`config.mk`:
```
export PLATFORM = asap7
export DESIGN_NAME = alu_exec_stage
export DESIGN_NICKNAME = d
export VERILOG_FILES = /design/src/rtl/alu_exec_stage_pkg.sv /design/src/rtl/alu.sv /design/src/rtl/alu_regfile.sv /design/src/rtl/alu_exec_stage.sv
export SDC_FILE = /design/constraint.sdc
export NUM_CORES = 1
export LEC_CHECK = 0
export ABC_AREA = 1
export BUFFER_PORTS_ARGS = -buffer_cell BUFx4_ASAP7_75t_R
export CAP_MARGIN = 20
export CORE_MARGIN = 1
export CORE_UTILIZATION = 60
export CORNER = BC
export CTS_CLUSTER_SIZE = 10
export DETAILED_ROUTE_END_ITERATION = 10
export GPL_TIMING_DRIVEN = 0
export PLACE_DENSITY_LB_ADDON = 0.3
export SLEW_MARGIN = 20
export SYNTH_ARGS = -nofsm -noshare
export SYNTH_HDL_FRONTEND = slang
export SYNTH_SLANG_ARGS = --single-unit
```
`constraint.sdc`:
```
# times in ps, capacitances in fF
create_clock -name master_clk -period 456 [get_ports master_clk]
set_input_delay 45.6 -clock master_clk [delete_from_list [all_inputs] [get_ports master_clk]]
set_output_delay 45.6 -clock master_clk [all_outputs]
set_load 10 [all_outputs]
```
`src/rtl/alu_exec_stage_pkg.sv`:
```
// alu_exec_stage_pkg: ALU opcodes, op-class helpers and processor-flag slot positions
`ifndef ALU_INOUT_WIDTH
`define ALU_INOUT_WIDTH 8
`endif
`ifndef PROC_FLAGS_WIDTH
`define PROC_FLAGS_WIDTH 4
`endif

package pkg_pflags;
    localparam int pf_slot_c = 0;
    localparam int pf_slot_z = 1;
    localparam int pf_slot_n = 2;
    localparam int pf_slot_v = 3;
endpackage

package pkg_alu;
    typedef enum logic [3:0] {
        alu_add, alu_adc, alu_sub, alu_sbc, alu_cmp, alu_and,
        alu_or, alu_xor, alu_rol, alu_ror, alu_rolc, alu_rorc
    } alu_op;

    function automatic logic alu_op_writes_reg(alu_op op);
        return op != alu_cmp;
    endfunction

    function automatic logic alu_op_uses_carry(alu_op op);
        return op inside {alu_adc, alu_sbc, alu_rolc, alu_rorc};
    endfunction
endpackage

```
`src/rtl/alu.sv`:
```
// alu: combinational ALU
//   in : oper, a, b, proc_flags_in (C is the carry/borrow-in)
//   out: out, proc_flags_out (C = carry or borrow, Z, N, V; other slots pass through)
`ifndef ALU_INOUT_WIDTH
`define ALU_INOUT_WIDTH 8
`endif
`ifndef PROC_FLAGS_WIDTH
`define PROC_FLAGS_WIDTH 4
`endif

module alu
    import pkg_alu::*;
    import pkg_pflags::*;
(
    input  alu_op                        oper,
    input  logic [`ALU_INOUT_WIDTH-1:0]  a,
    input  logic [`ALU_INOUT_WIDTH-1:0]  b,
    input  logic [`PROC_FLAGS_WIDTH-1:0] proc_flags_in,
    output logic [`ALU_INOUT_WIDTH-1:0]  out,
    output logic [`PROC_FLAGS_WIDTH-1:0] proc_flags_out
);
    localparam int W = `ALU_INOUT_WIDTH;
    logic cin, c, v;
    logic [1:0] n;
    logic [W:0] sum, dif;
    logic [2*W-1:0] rl, rr;
    logic [2*W+1:0] rlc, rrc;
    assign cin = alu_op_uses_carry(oper) && proc_flags_in[pf_slot_c];
    assign n = b[1:0];
    assign sum = {1'b0, a} + {1'b0, b} + {{W{1'b0}}, cin};
    // top bit of dif is the borrow out
    assign dif = {1'b0, a} - {1'b0, b} - {{W{1'b0}}, cin};
    // rotates done on a doubled copy so the wrapped bits fall into the window
    assign rl = {a, a} << n;
    assign rr = {a, a} >> n;
    assign rlc = {cin, a, cin, a} << n;
    assign rrc = {cin, a, cin, a} >> n;
    always_comb begin
        c = proc_flags_in[pf_slot_c];
        v = 1'b0;
        out = a;
        case (oper)
            alu_add, alu_adc: begin
                {c, out} = sum;
                v = (a[W-1] == b[W-1]) && (sum[W-1] != a[W-1]);
            end
            alu_sub, alu_sbc, alu_cmp: begin
                {c, out} = dif;
                v = (a[W-1] != b[W-1]) && (dif[W-1] != a[W-1]);
            end
            alu_and:  out = a & b;
            alu_or:   out = a | b;
            alu_xor:  out = a ^ b;
            alu_rol:  out = rl[2*W-1:W];
            alu_ror:  out = rr[W-1:0];
            alu_rolc: {c, out} = rlc[2*W+1:W+1];
            alu_rorc: {c, out} = rrc[W:0];
            default: ;
        endcase
    end
    always_comb begin
        proc_flags_out = proc_flags_in;
        proc_flags_out[pf_slot_c] = c;
        proc_flags_out[pf_slot_z] = out == '0;
        proc_flags_out[pf_slot_n] = out[W-1];
        proc_flags_out[pf_slot_v] = v;
    end
endmodule

```
`src/rtl/alu_regfile.sv`:
```
// alu_regfile: NUM_REGS x WIDTH register file, async clear
//   2 combinational read ports (rd_a, rd_b), 1 combinational debug read, 1 sync write port
`ifndef ALU_INOUT_WIDTH
`define ALU_INOUT_WIDTH 8
`endif

module alu_regfile #(
    parameter int NUM_REGS  = 16,
    parameter int REG_IDX_W = $clog2(NUM_REGS),
    parameter int WIDTH     = `ALU_INOUT_WIDTH
) (
    input  logic                 master_clk,
    input  logic                 reset,
    input  logic                 we,
    input  logic [REG_IDX_W-1:0] wr_idx,
    input  logic [WIDTH-1:0]     wr_data,
    input  logic [REG_IDX_W-1:0] rd_a_idx,
    input  logic [REG_IDX_W-1:0] rd_b_idx,
    input  logic [REG_IDX_W-1:0] dbg_idx,
    output logic [WIDTH-1:0]     rd_a_data,
    output logic [WIDTH-1:0]     rd_b_data,
    output logic [WIDTH-1:0]     dbg_data
);
    logic [WIDTH-1:0] regs [NUM_REGS];
    assign rd_a_data = regs[rd_a_idx];
    assign rd_b_data = regs[rd_b_idx];
    assign dbg_data = regs[dbg_idx];
    always_ff @(posedge master_clk or posedge reset) begin
        if (reset) begin
            for (int i = 0; i < NUM_REGS; i++) regs[i] <= '0;
        end else if (we) begin
            regs[wr_idx] <= wr_data;
        end
    end
endmodule

```
`src/rtl/alu_exec_stage.sv`:
```
// alu_exec_stage: execute/writeback stage around one alu with operand and carry bypass
//   in : master_clk, reset, in_valid/in_oper/in_ra/in_rb/in_use_imm/in_imm, hold, dbg_idx
//   out: in_ready, wb_valid/wb_we/wb_idx/wb_data, proc_flags, dbg_data
`ifndef ALU_INOUT_WIDTH
`define ALU_INOUT_WIDTH 8
`endif
`ifndef PROC_FLAGS_WIDTH
`define PROC_FLAGS_WIDTH 4
`endif

module alu_exec_stage
    import pkg_alu::*;
    import pkg_pflags::*;
#(
    parameter int NUM_REGS  = 16,
    parameter int REG_IDX_W = $clog2(NUM_REGS)
) (
    input  logic                          master_clk,
    input  logic                          reset,
    input  logic                          in_valid,
    output logic                          in_ready,
    input  alu_op                         in_oper,
    input  logic [REG_IDX_W-1:0]          in_ra,
    input  logic [REG_IDX_W-1:0]          in_rb,
    input  logic                          in_use_imm,
    input  logic [`ALU_INOUT_WIDTH-1:0]   in_imm,
    input  logic                          hold,
    output logic                          wb_valid,
    output logic                          wb_we,
    output logic [REG_IDX_W-1:0]          wb_idx,
    output logic [`ALU_INOUT_WIDTH-1:0]   wb_data,
    output logic [`PROC_FLAGS_WIDTH-1:0]  proc_flags,
    input  logic [REG_IDX_W-1:0]          dbg_idx,
    output logic [`ALU_INOUT_WIDTH-1:0]   dbg_data
);
    localparam int W = `ALU_INOUT_WIDTH;
    localparam int FW = `PROC_FLAGS_WIDTH;
    logic ex_valid, fwd;
    alu_op ex_oper;
    logic [REG_IDX_W-1:0] ex_ra;
    logic [W-1:0] ex_a, ex_b, alu_out, rd_a, rd_b, op_a, op_b;
    // ex_flags[pf_slot_c] is the carry-in latched at accept
    logic [FW-1:0] ex_flags, alu_flags, flags_next;
    assign in_ready = !hold;
    // the op in EX writes back at the same edge the next op is accepted, so forward its result
    assign fwd = ex_valid && alu_op_writes_reg(ex_oper);
    assign op_a = (fwd && ex_ra == in_ra) ? alu_out : rd_a;
    assign op_b = in_use_imm ? in_imm : ((fwd && ex_ra == in_rb) ? alu_out : rd_b);
    assign flags_next = ex_valid ? alu_flags : proc_flags;
    alu_regfile #(.NUM_REGS(NUM_REGS), .REG_IDX_W(REG_IDX_W), .WIDTH(W)) u_regfile (
        .master_clk(master_clk),
        .reset(reset),
        .we(fwd && !hold),
        .wr_idx(ex_ra),
        .wr_data(alu_out),
        .rd_a_idx(in_ra),
        .rd_b_idx(in_rb),
        .dbg_idx(dbg_idx),
        .rd_a_data(rd_a),
        .rd_b_data(rd_b),
        .dbg_data(dbg_data)
    );
    alu u_alu (
        .oper(ex_oper),
        .a(ex_a),
        .b(ex_b),
        .proc_flags_in(ex_flags),
        .out(alu_out),
        .proc_flags_out(alu_flags)
    );
    always_ff @(posedge master_clk or posedge reset) begin
        if (reset) begin
            ex_valid <= 1'b0;
            ex_oper <= alu_add;
            ex_ra <= '0;
            ex_a <= '0;
            ex_b <= '0;
            ex_flags <= '0;
            wb_valid <= 1'b0;
            wb_we <= 1'b0;
            wb_idx <= '0;
            wb_data <= '0;
            proc_flags <= '0;
        end else if (!hold) begin
            ex_valid <= in_valid;
            if (in_valid) begin
                ex_oper <= in_oper;
                ex_ra <= in_ra;
                ex_a <= op_a;
                ex_b <= op_b;
                ex_flags <= flags_next;
            end
            wb_valid <= ex_valid;
            wb_we <= fwd;
            if (ex_valid) begin
                wb_idx <= ex_ra;
                wb_data <= alu_out;
                proc_flags <= alu_flags;
            end
        end
    end
endmodule

```
==> impl_metrics.py, run 1 <==
metrics = {
    "status": {
        "outcome": "completed",
    },
    "critical_path": {
        "worstPathArrival_ps": 487,
        "crit_type": "reg -> reg",
        "end_kind": "flop",
        "crit_required_ps": 507,
        "startpoint_type": "flop",
        "crit_slowest_cell": "DFFASRHQNx1",
        "crit_top_cell": "INVx1",
        "cp_max_fo": 10,
        "crit_path_max_incr_delay_ps": 56,
        "crit_chain": "INVx1 -> BUFx3 -> NAND2x1 -> AOI21x1 -> FAx1 -> INVx1 -> FAx1 -> INVx1 -> OAI21x1 -> INVx1 -> NOR2x1 -> NAND3x1 -> AOI21x1 -> OAI21x1 -> AOI21x1 -> BUFx6f -> AO21x2",
    },
    "logic_synthesis": {
        "ys_top_cells_by_area": "DFFASRHQNx1 31%, AO21x1 20%, NOR2x1 11%, AOI21x1 6.0%, NAND2x1 5.8%",
        "yosysTopAreaCell": "DFFASRHQNx1",
        "syn_area_per_cell_sq_um": 0.1198,
        "synth_warnings": 1,
        "ys_types": 40,
        "synthTopCellsByCount": "481 x AO21x1, 255 x NOR2x1, 171 x DFFASRHQNx1",
        "ys.flop_type": "DFFASRHQNx1",
        "synth_top_area_share_pct": 30.92,
        "netlist_area_sq_um": 209.6,
        "synth_async_sr_flop_share_pct": 100.0,
        "seq_area_frac_synth_pct": 30.92,
        "ys_seq_elements": 171,
        "synthCells": 1750,
        "yosysMostFrequentCell": "AO21x1",
    },
    "power": {
        "p_leak_nw": 119.4,
        "peakVddDrop_v": 0.004100,
        "powerDensity_nw_per_um2": 14980,
    },
    "sta": {
        "drv_slew": 0,
        "finalSetupViolations": 0,
        "fmaxAchievable_mhz": 2293,
        "max_slew_margin_pct": 69.73,
        "rsz0062_at_grt": "no",
        "setup_tns_ps": 0,
        "fin_crit_ps": 436.1,
        "fin_crit_sh_pct": 95.64,
        "tightest_slew_ps": 96.88,
        "hold_violations": 0,
        "fin_skew_ps": 5.080,
    },
    "floorplan": {
        "design.core.area_sq_um": 342.0,
        "initial_utilization_pct": 61.29,
        "die_y_um": 20.69,
        "ios": 56,
        "std_cell_rows": 68,
        "dieArea_sq_um": 428.1,
        "die_w_um": 20.69,
    },
    "global_routing": {
        "grt_max_degree": 52,
        "grt_overflow_total": 0,
        "grt_pass1_vias": 15630,
        "grt_first_pass_wirelength_mm": 9.236,
        "grt_usage_pct": 17.75,
    },
    "detailed_routing": {
        "via_per_inst": 8.364,
        "dr.pass1.iters": 7,
        "ant_nets": 0,
        "num_vias": 17970,
        "routedWlPerCell_um": 2.966,
        "drc": 0,
        "postRouteWirelength_mm": 6.370,
        "drt_iter0_markers": 455,
    },
    "clock_tree": {
        "postCtsSetupBuffers": 0,
        "cts_buffer_depth": 2,
        "cts_root_buf": "BUFx4",
        "htreeDepth": 4,
        "cts_inserted_buffers": 17,
        "clk_pin_slew_ps": 14,
        "insertion_delay_ps": 67,
        "ctsResizeCount": 0,
        "clock_sinks": 171,
        "cts_tree": "done",
    },
    "place": {
        "globalplace.congestion": 0.7244,
        "hpwl_mm": 4.832,
        "placed_cells_incl_taps": 2108,
        "port-buffer-count": 48,
    },
    "cells_and_area": {
        "area_delta_synth_final_pct": 11.22,
        "final_nets": 2034,
        "stdcell_count": 2148,
        "antennaDiodeCount": 0,
        "drive_gt1_share_pct": 19.43,
    },
    "run": {
        "cap_violations": 0,
    },
    "worst_hold_path": {
        "hp-class": "in -> async",
    },
}
through the flow:
step	hold slack (ps)	setup slack [ps]	power (mW)	cell area [sq um]	util, %
6_report	4.239	19.90	3.493	233.1	68.16
5_1_grt	3.234	10.29	3.569	233.1	68.16
4_1_cts	2.064	31.83	3.458	233.1	68.14
3_5_place_dp	42.58	34.15	2.964	227.2	66.44
3_3_place_gp	42.55	-15.76	2.951	225.9	66.05
2_1_floorplan	38.29	88.61	2.649	217.1	-
timing repair:
action,in CTS,in global routing
hold buffers,8,1
endpoints found under the setup margin,0,0
hold endpoints to repair,27,2
logic make-up after synthesis:
family | Yosys count | synth area share (%)
compound gates | 757 | 35.65
simple gates | 521 | 22.67
buf+inv | 273 | 8.569
flops | 171 | 30.92
xor+xnor | 21 | 1.621
fa+ha+maj | 6 | 0.5495
other cells | 1 | 0.02087
worst max-delay path, delay by kind of cell, from the launching register on:
family                     cells  cell delay (ps)
DFF                            1               56
buffers and inverters          6              130
AOI/OAI and AO/OA              6              123
adders and majority gates      2               50
and+or+nand+nor                3               42
cells in the final DEF, fill, tap and decap left out, types with 6 or more instances in the layout:
cell	Yosys	final
AND2x2	42	42
AND3x1	51	51
AO21x1	481	481
AO21x2	10	10
AO221x1	16	16
AO32x1	6	6
AOI21x1	107	107
BUFx10	0	16
BUFx2	107	116
BUFx3	19	19
BUFx4	0	49
BUFx4f	18	18
DFFASRHQNx1	171	171
INVx1	114	113
INVx2	6	6
INVx3	3	8
NAND2x1	140	140
NAND3x1	14	14
NOR2x1	255	255
NOR3x1	7	7
OA21x2	48	48
OAI21x1	61	61
OAI22x1	8	8
TIEHIx1	1	171
XNOR2x2	9	9
XOR2x2	10	10
where the power goes:
group          total [mW]  leakage (nW)  switching [mW]  internal (mW)
Sequential           1.23          20.7           0.353          0.879
Clock               0.496          4.60           0.232          0.264
Combinational        1.76          94.0           0.985          0.780
Total                3.49           119            1.57           1.92
final timing paths:
check	cells after the start	end	slack, ps	start
max	17	u_regfile.regs[103]	20	ex_oper[0]
min	3	u_regfile.regs[93]	4	reset
max reg2reg	17	u_regfile.regs[103]	20	ex_oper[0]
min reg2reg	1	proc_flags[3]	44	proc_flags[3]
max in group asynchronous	6	ex_ra[3]	330	reset
min in group master_clk	3	ex_oper[1]	6	in_oper[1]
cell type report:
class	count	area (sq um)
clock buffer	20	4.010
tie	171	7.480
inverter	124	5.701
multi-input combinational	1305	126.8
timing repair buffer	61	6.838
clock inverter	11	1.239
sequential	171	64.82
tap	136	3.966
buffer	149	12.29
fill	1845	108.9
per-layer routing:
metal  up-vias  routed length (um)  global-route usage, %  part of all wire [%]
M2        9453                1815                  37.41                    28
M1        6211                   -                      -                     -
M4         340                1080                  7.139                    17
M7           -                   5                 0.1311                 0.078
M3        1939                3089                  36.12                    48
M6           2                  20                 0.2194                  0.31
M5          20                 358                  6.146                   5.6
flip-flops by register name (all words and copies together), names as in the netlist:
signal	cells
ex_oper	4
ex_flags	1
wb_valid	1
ex_a	8
ex_valid	1
ex_ra	4
u_regfile.regs	128
wb_data	7
wb_we	1
proc_flags	4
wb_idx	4
ex_b	8
Note: power is estimated with default switching activity, not from simulation.
==> run 2, diff against run 1 <==
Settings changed: CORE_UTILIZATION 60 to 54.
==> run 2 against run 1 <==
Sequential power barely moved. Register-to-register slack barely moved. Largest cell class unchanged. Flip-flop and latch count stayed put. Final area is essentially flat. Combinational power about the same. Clock skew is 0.098 ps higher.
==> impl_metrics.py, run 2 (synthesized netlist as in run 1, its figures left out) <==
metrics = {
    "cells_and_area": {
        "top_regs": "u_regfile.regs (128), ex_a (8), ex_b (8)",
        "largest_reg_flops": 128,
        "mostFrequentLayoutCells": "481 x AO21x1, 255 x NOR2x1, 171 x DFFASRHQNx1, 171 x TIEHIx1, 140 x NAND2x1",
        "multi_input_area_sq_um": 126.8,
        "drive_gt1_share_pct": 19.39,
        "n_fill_cell": 2100,
        "seq_area_sq_um": 64.82,
        "layout_commonest_cell": "AO21x1",
        "design_area_sq_um": 233.0,
        "top_register": "u_regfile.regs",
        "final_nets": 2033,
        "area_delta_synth_final_pct": 11.16,
        "antennaDiodeCount": 0,
    },
    "critical_path": {
        "crit_required_ps": 507,
        "worstPathArrival_ps": 487,
        "crit_type": "reg -> reg",
        "reg2reg_from": "ex_oper[0]",
        "crit_chain": "INVx1 -> BUFx3 -> NAND2x1 -> AOI21x1 -> FAx1 -> INVx1 -> FAx1 -> INVx1 -> OAI21x1 -> INVx1 -> NOR2x1 -> NAND3x1 -> AOI21x1 -> OAI21x1 -> AOI21x1 -> BUFx6f -> AO21x2",
        "crit_path_max_incr_delay_ps": 55,
        "cp_max_fo": 10,
        "worst-path-buf-inv": 6,
        "crit_family": "buffers and inverters",
        "crit_slowest_cell": "DFFASRHQNx1",
        "crit_top_cell": "INVx1",
        "reg2reg_to": "u_regfile.regs[111]",
        "ff2ff_path_depth": 17,
        "end_kind": "flop",
        "r2r_slack_ps": 20,
        "startpoint_type": "flop",
    },
    "worst_hold_path": {
        "hp-class": "in -> reg",
        "min_path_cells": 3,
        "min_from": "in_oper[1]",
        "hold_end": "ex_oper[1]",
    },
    "sta": {
        "fmaxAchievable_mhz": 2293,
        "finalSetupViolations": 0,
        "max_slew_margin_pct": 66.93,
        "fin_crit_ps": 436.1,
        "rsz0062_at_grt": "no",
        "tightest_slew_ps": 105.8,
        "fin_crit_sh_pct": 95.64,
        "hold_violations": 0,
        "drv_slew": 0,
        "hold_slack_ps": 6.463,
        "fin_skew_ps": 5.178,
    },
    "detailed_routing": {
        "num_vias": 17770,
        "drt_iter0_markers": 473,
        "top_layer": "M7",
        "wl_m3_mm": 3.130,
        "wl_m4_mm": 1.018,
        "postRouteWirelength_mm": 6.495,
        "wirelength_m2_mm": 1.924,
        "ant_nets": 0,
        "drc": 0,
        "dr.pass1.iters": 6,
        "routedWlPerCell_um": 3.014,
        "via_per_inst": 8.246,
    },
    "power": {
        "p_leak_nw": 119.0,
        "peakVddDrop_v": 0.004139,
        "powerDensity_nw_per_um2": 14940,
    },
    "clock_tree": {
        "cts_buffer_depth": 2,
        "clk_pin_slew_ps": 13,
        "cts_root_buf": "BUFx4",
        "postCtsSetupBuffers": 0,
        "insertion_delay_ps": 67,
        "cts_hold_buf": 9,
        "cts_tree": "done",
        "ctsResizeCount": 0,
        "cts_inserted_buffers": 17,
        "htreeDepth": 4,
        "clock_sinks": 171,
    },
    "global_routing": {
        "grt_pass1_vias": 15950,
        "grt_first_pass_wirelength_mm": 9.384,
        "grt_overflow_total": 0,
        "grt_usage_pct": 16.28,
        "grt_max_degree": 51,
    },
    "place": {
        "port-buffer-count": 48,
        "place_area_sq_um": 227.2,
        "hpwl_mm": 4.893,
        "globalplace.congestion": 0.6826,
    },
    "status": {
        "outcome": "completed",
    },
    "floorplan": {
        "ios": 56,
        "design.core.area_sq_um": 382.1,
        "dieArea_sq_um": 471.0,
        "die_w_um": 21.70,
        "die_y_um": 21.70,
        "std_cell_rows": 72,
        "initial_utilization_pct": 54.86,
    },
    "run": {
        "cap_violations": 0,
    },
}
[run 2: cell count changes in the layout (fill, tap and decap cells not counted), sizes merged]
| cell | previous run | this run |
|---|---|---|
| BUF | 230 | 229 |
[run 2: power breakdown]
part           switching [mW]  internal, mW
Combinational           0.983         0.779
Sequential              0.349         0.880
Clock                   0.229         0.263
Total                    1.56          1.92
[run 2: how the worst max path moves through the flow]
stage,start,endpoint,depth (start not counted)
finish,ex_oper[0],u_regfile.regs[111],17
detailed placement,ex_oper[0],u_regfile.regs[103],17
CTS,ex_oper[0],u_regfile.regs[103],17
global placement,reset,proc_flags[2],2
global route,ex_oper[0],u_regfile.regs[103],17
floorplan,reset,ex_a[0],1
[run 2: worst min-delay path: stages]
cell and delay (ps):
BUFx4 15, AND3x1 12, AO21x1 12
[run 2: area by class of cell]
| type | count | area share [%] |
|---|---|---|
| clock inverter | 11 | 0.5131 |
| multi-input combinational | 1305 | 54.42 |
| sequential | 171 | 27.82 |
| clock buffer | 20 | 1.721 |
| inverter | 124 | 2.446 |
| tap | 144 | 1.802 |
| buffer | 149 | 5.275 |
| timing repair buffer | 60 | 2.797 |
| tie | 171 | 3.210 |
[run 2: through the flow]
stage	TNS (ps)	setup slack [ps]	utilization, %	std cells	total power [mW]
floorplan	0	88.61	-	1920	2.649
global placement	-2937	-29.60	59.19	2112	2.954
detailed placement	0	33.88	59.45	2115	2.961
CTS	0	29.63	60.98	2155	3.454
global route	0	9.506	60.98	2155	3.561
finish	0	19.86	60.98	2155	3.482
[run 2: metal layers]
layer / vias to the layer above / GRT usage, %
M1: 6210 / -
M2: 9416 / 33.59
M3: 1799 / 32.97
M4: 329 / 6.510
M5: 14 / 6.509
M6: 3 / 0.3686
M7: - / 0.1185
==> run 3, diff against run 2 <==
Settings changed: ABC_AREA 1 to unset, CTS_CLUSTER_DIAMETER set to 40.
==> run 3 against run 2 <==
Combinational power is 2% higher. Maximum frequency is 5.9% higher. Clock skew is 1.5 ps higher. Flip-flop and latch count stayed put. Critical path depth is 2 lower. Register-to-register slack better by 24 ps.
==> impl_metrics.py, run 3 <==
metrics = {
    "status": {
        "outcome": "completed",
    },
    "logic_synthesis": {
        "netlist_area_sq_um": 206.1,
        "synthTopCellsByCount": "266 x NAND2x1, 221 x OA211x2, 171 x DFFASRHQNx1",
        "synthCells": 1704,
        "yosysTopAreaCell": "DFFASRHQNx1",
        "seq_area_frac_synth_pct": 31.46,
        "syn_area_per_cell_sq_um": 0.1209,
        "synth_warnings": 1,
        "synth_top_area_share_pct": 31.46,
        "ys.flop_type": "DFFASRHQNx1",
        "ys_seq_elements": 171,
        "yosysMostFrequentCell": "NAND2x1",
        "synth_async_sr_flop_share_pct": 100.0,
        "ys_types": 44,
        "ys_top_cells_by_area": "DFFASRHQNx1 31%, OA211x2 13%, NAND2x1 11%, AO21x1 7.0%, OA21x2 5.3%",
    },
    "detailed_routing": {
        "ant_nets": 0,
        "postRouteWirelength_mm": 6.092,
        "via_per_inst": 8.537,
        "num_vias": 17990,
        "wirelength_m2_mm": 1.841,
        "routedWlPerCell_um": 2.891,
        "wl_m3_mm": 3.070,
        "dr.pass1.iters": 4,
        "drt_iter0_markers": 516,
        "drc": 0,
        "wl_m4_um": 917,
    },
    "run": {
        "cap_violations": 0,
    },
    "critical_path": {
        "crit_type": "reg -> reg",
        "end_kind": "flop",
        "crit_path_max_incr_delay_ps": 46,
        "crit_chain": "BUFx2 -> NAND2x1 -> OAI21x1 -> NOR2x1 -> FAx1 -> INVx1 -> FAx1 -> MAJx2 -> OA211x2 -> OA21x2 -> OR4x1 -> OA211x2 -> BUFx6f -> BUFx3 -> AO21x1",
        "crit_slowest_cell": "DFFASRHQNx1",
        "crit_required_ps": 515,
        "r2r_slack_ps": 44,
        "startpoint_type": "flop",
        "worstPathArrival_ps": 471,
        "cp_max_fo": 10,
    },
    "power": {
        "powerDensity_nw_per_um2": 15130,
        "peakVddDrop_v": 0.004143,
        "p_leak_nw": 129.3,
    },
    "cells_and_area": {
        "top_regs": "u_regfile.regs (128), ex_a (8), ex_b (8)",
        "antennaDiodeCount": 0,
        "utilization_pct": 60.64,
        "largest_reg_flops": 128,
        "layout_commonest_cell": "NAND2x1",
        "final_nets": 1984,
        "mostFrequentLayoutCells": "266 x NAND2x1, 221 x OA211x2, 171 x DFFASRHQNx1, 171 x TIEHIx1, 164 x AO21x1",
        "drive_gt1_share_pct": 34.95,
        "stdcell_count": 2107,
        "top_register": "u_regfile.regs",
        "area_delta_synth_final_pct": 11.53,
        "design_area_sq_um": 229.8,
    },
    "place": {
        "globalplace.congestion": 0.6760,
        "hpwl_mm": 4.585,
        "placed_cells_incl_taps": 2070,
        "place_area_sq_um": 223.7,
        "port-buffer-count": 49,
    },
    "floorplan": {
        "initial_utilization_pct": 54.37,
        "dieArea_sq_um": 463.7,
        "die_w_um": 21.53,
        "ios": 56,
        "design.core.area_sq_um": 379.0,
        "std_cell_rows": 72,
        "die_y_um": 21.53,
    },
    "sta": {
        "max_slew_margin_pct": 62.92,
        "finalSetupViolations": 0,
        "rsz0062_at_grt": "no",
        "drv_slew": 0,
        "hold_violations": 0,
        "fin_crit_ps": 411.8,
        "tightest_slew_ps": 118.6,
        "fin_skew_ps": 6.697,
        "hold_slack_ps": 3.050,
        "fmaxAchievable_mhz": 2428,
        "fin_crit_sh_pct": 90.31,
    },
    "clock_tree": {
        "cts_tree": "done",
        "clock_sinks": 171,
        "cts_buffer_depth": 2,
        "htreeDepth": 4,
        "cts_inserted_buffers": 17,
        "cts_root_buf": "BUFx4",
        "insertion_delay_ps": 68,
        "clk_pin_slew_ps": 16,
    },
    "global_routing": {
        "grt_overflow_total": 0,
        "grt_pass1_vias": 15340,
        "grt_usage_pct": 15.77,
        "grt_max_degree": 51,
        "grt_first_pass_wirelength_mm": 8.889,
    },
    "worst_hold_path": {
        "hp-class": "in -> reg",
    },
}
-- run 3: cell types whose count changed in the layout (fill, tap and decap cells not counted), moves of 42 or more --
cell / delta
AO21x1: -317
AOI21x1: -97
INVx1: +42
NAND2x1: +126
NOR2x1: -151
OA211x2: +217
OA21x2: +59
OAI21x1: -53
OR3x1: +104
-- run 3: layer usage --
metal	share of wire, %	vias up	global-route usage [%]
M7	0.033	-	0
M5	4.1	14	4.750
M6	0.15	2	0
M3	50	1821	33.07
M4	15	238	4.742
M1	-	6194	-
M2	30	9719	34.47
-- run 3: power by group --
part / internal, mW / total, mW / switching, mW / leakage [nW]
clock network: 0.260 / 0.506 / 0.246 / 4.67
logic: 0.903 / 1.80 / 0.895 / 104
registers: 0.890 / 1.17 / 0.281 / 20.4
-- run 3: repair_timing --
item,in CTS,in global routing
hold buffers,5,0
setup buffers,0,0
hold endpoints to repair,6,0
resized for setup,0,0
-- run 3: area by class of cell --
class	instances	area, sq um
fill	2077	149.2
multi-input combinational	1219	122.3
sequential	171	64.82
buffer	155	11.97
tie	171	7.480
inverter	158	6.969
timing repair buffer	57	6.328
tap	144	4.199
clock buffer	20	3.907
clock inverter	12	1.852
-- run 3: worst paths after layout --
path	to	cells after the start	start
max	u_regfile.regs[12]	15	ex_oper[0]
min	ex_valid	2	hold
max reg2reg	u_regfile.regs[12]	15	ex_oper[0]
min reg2reg	wb_data[0]	1	wb_data[0]
max in group asynchronous	u_regfile.regs[38]	5	reset
min in group asynchronous	ex_b[3]	3	reset
-- run 3: cell families after synthesis --
family                   synth area share, %
adder cells (fa/ha/maj)                1.132
AO/OA/AOI/OAI                          29.38
AND/OR/NAND/NOR                        26.48
XOR/XNOR                               2.356
other                                0.02123
flip-flops                             31.46
buffers and inverters                  9.177
-- run 3: stage by stage --
stage | setup WS, ps | TNS (ps) | power, mW
after global placement | -40.22 | -3463 | 2.932
final | 44.19 | 0 | 3.476
after global routing | 36.04 | 0 | 3.562
after floorplan | 88.61 | 0 | 2.681
after detailed placement | 59.08 | 0 | 2.941
after CTS | 52.47 | 0 | 3.447
-- run 3: critical path: cells and delay by family (launching register included) --
kind / cells / cell delay, ps
AO/OA/AOI/OAI: 5 / 114
buffers and inverters: 4 / 87
adder cells (fa/ha/maj): 3 / 81
AND/OR/NAND/NOR: 3 / 64
flip-flops: 1 / 46
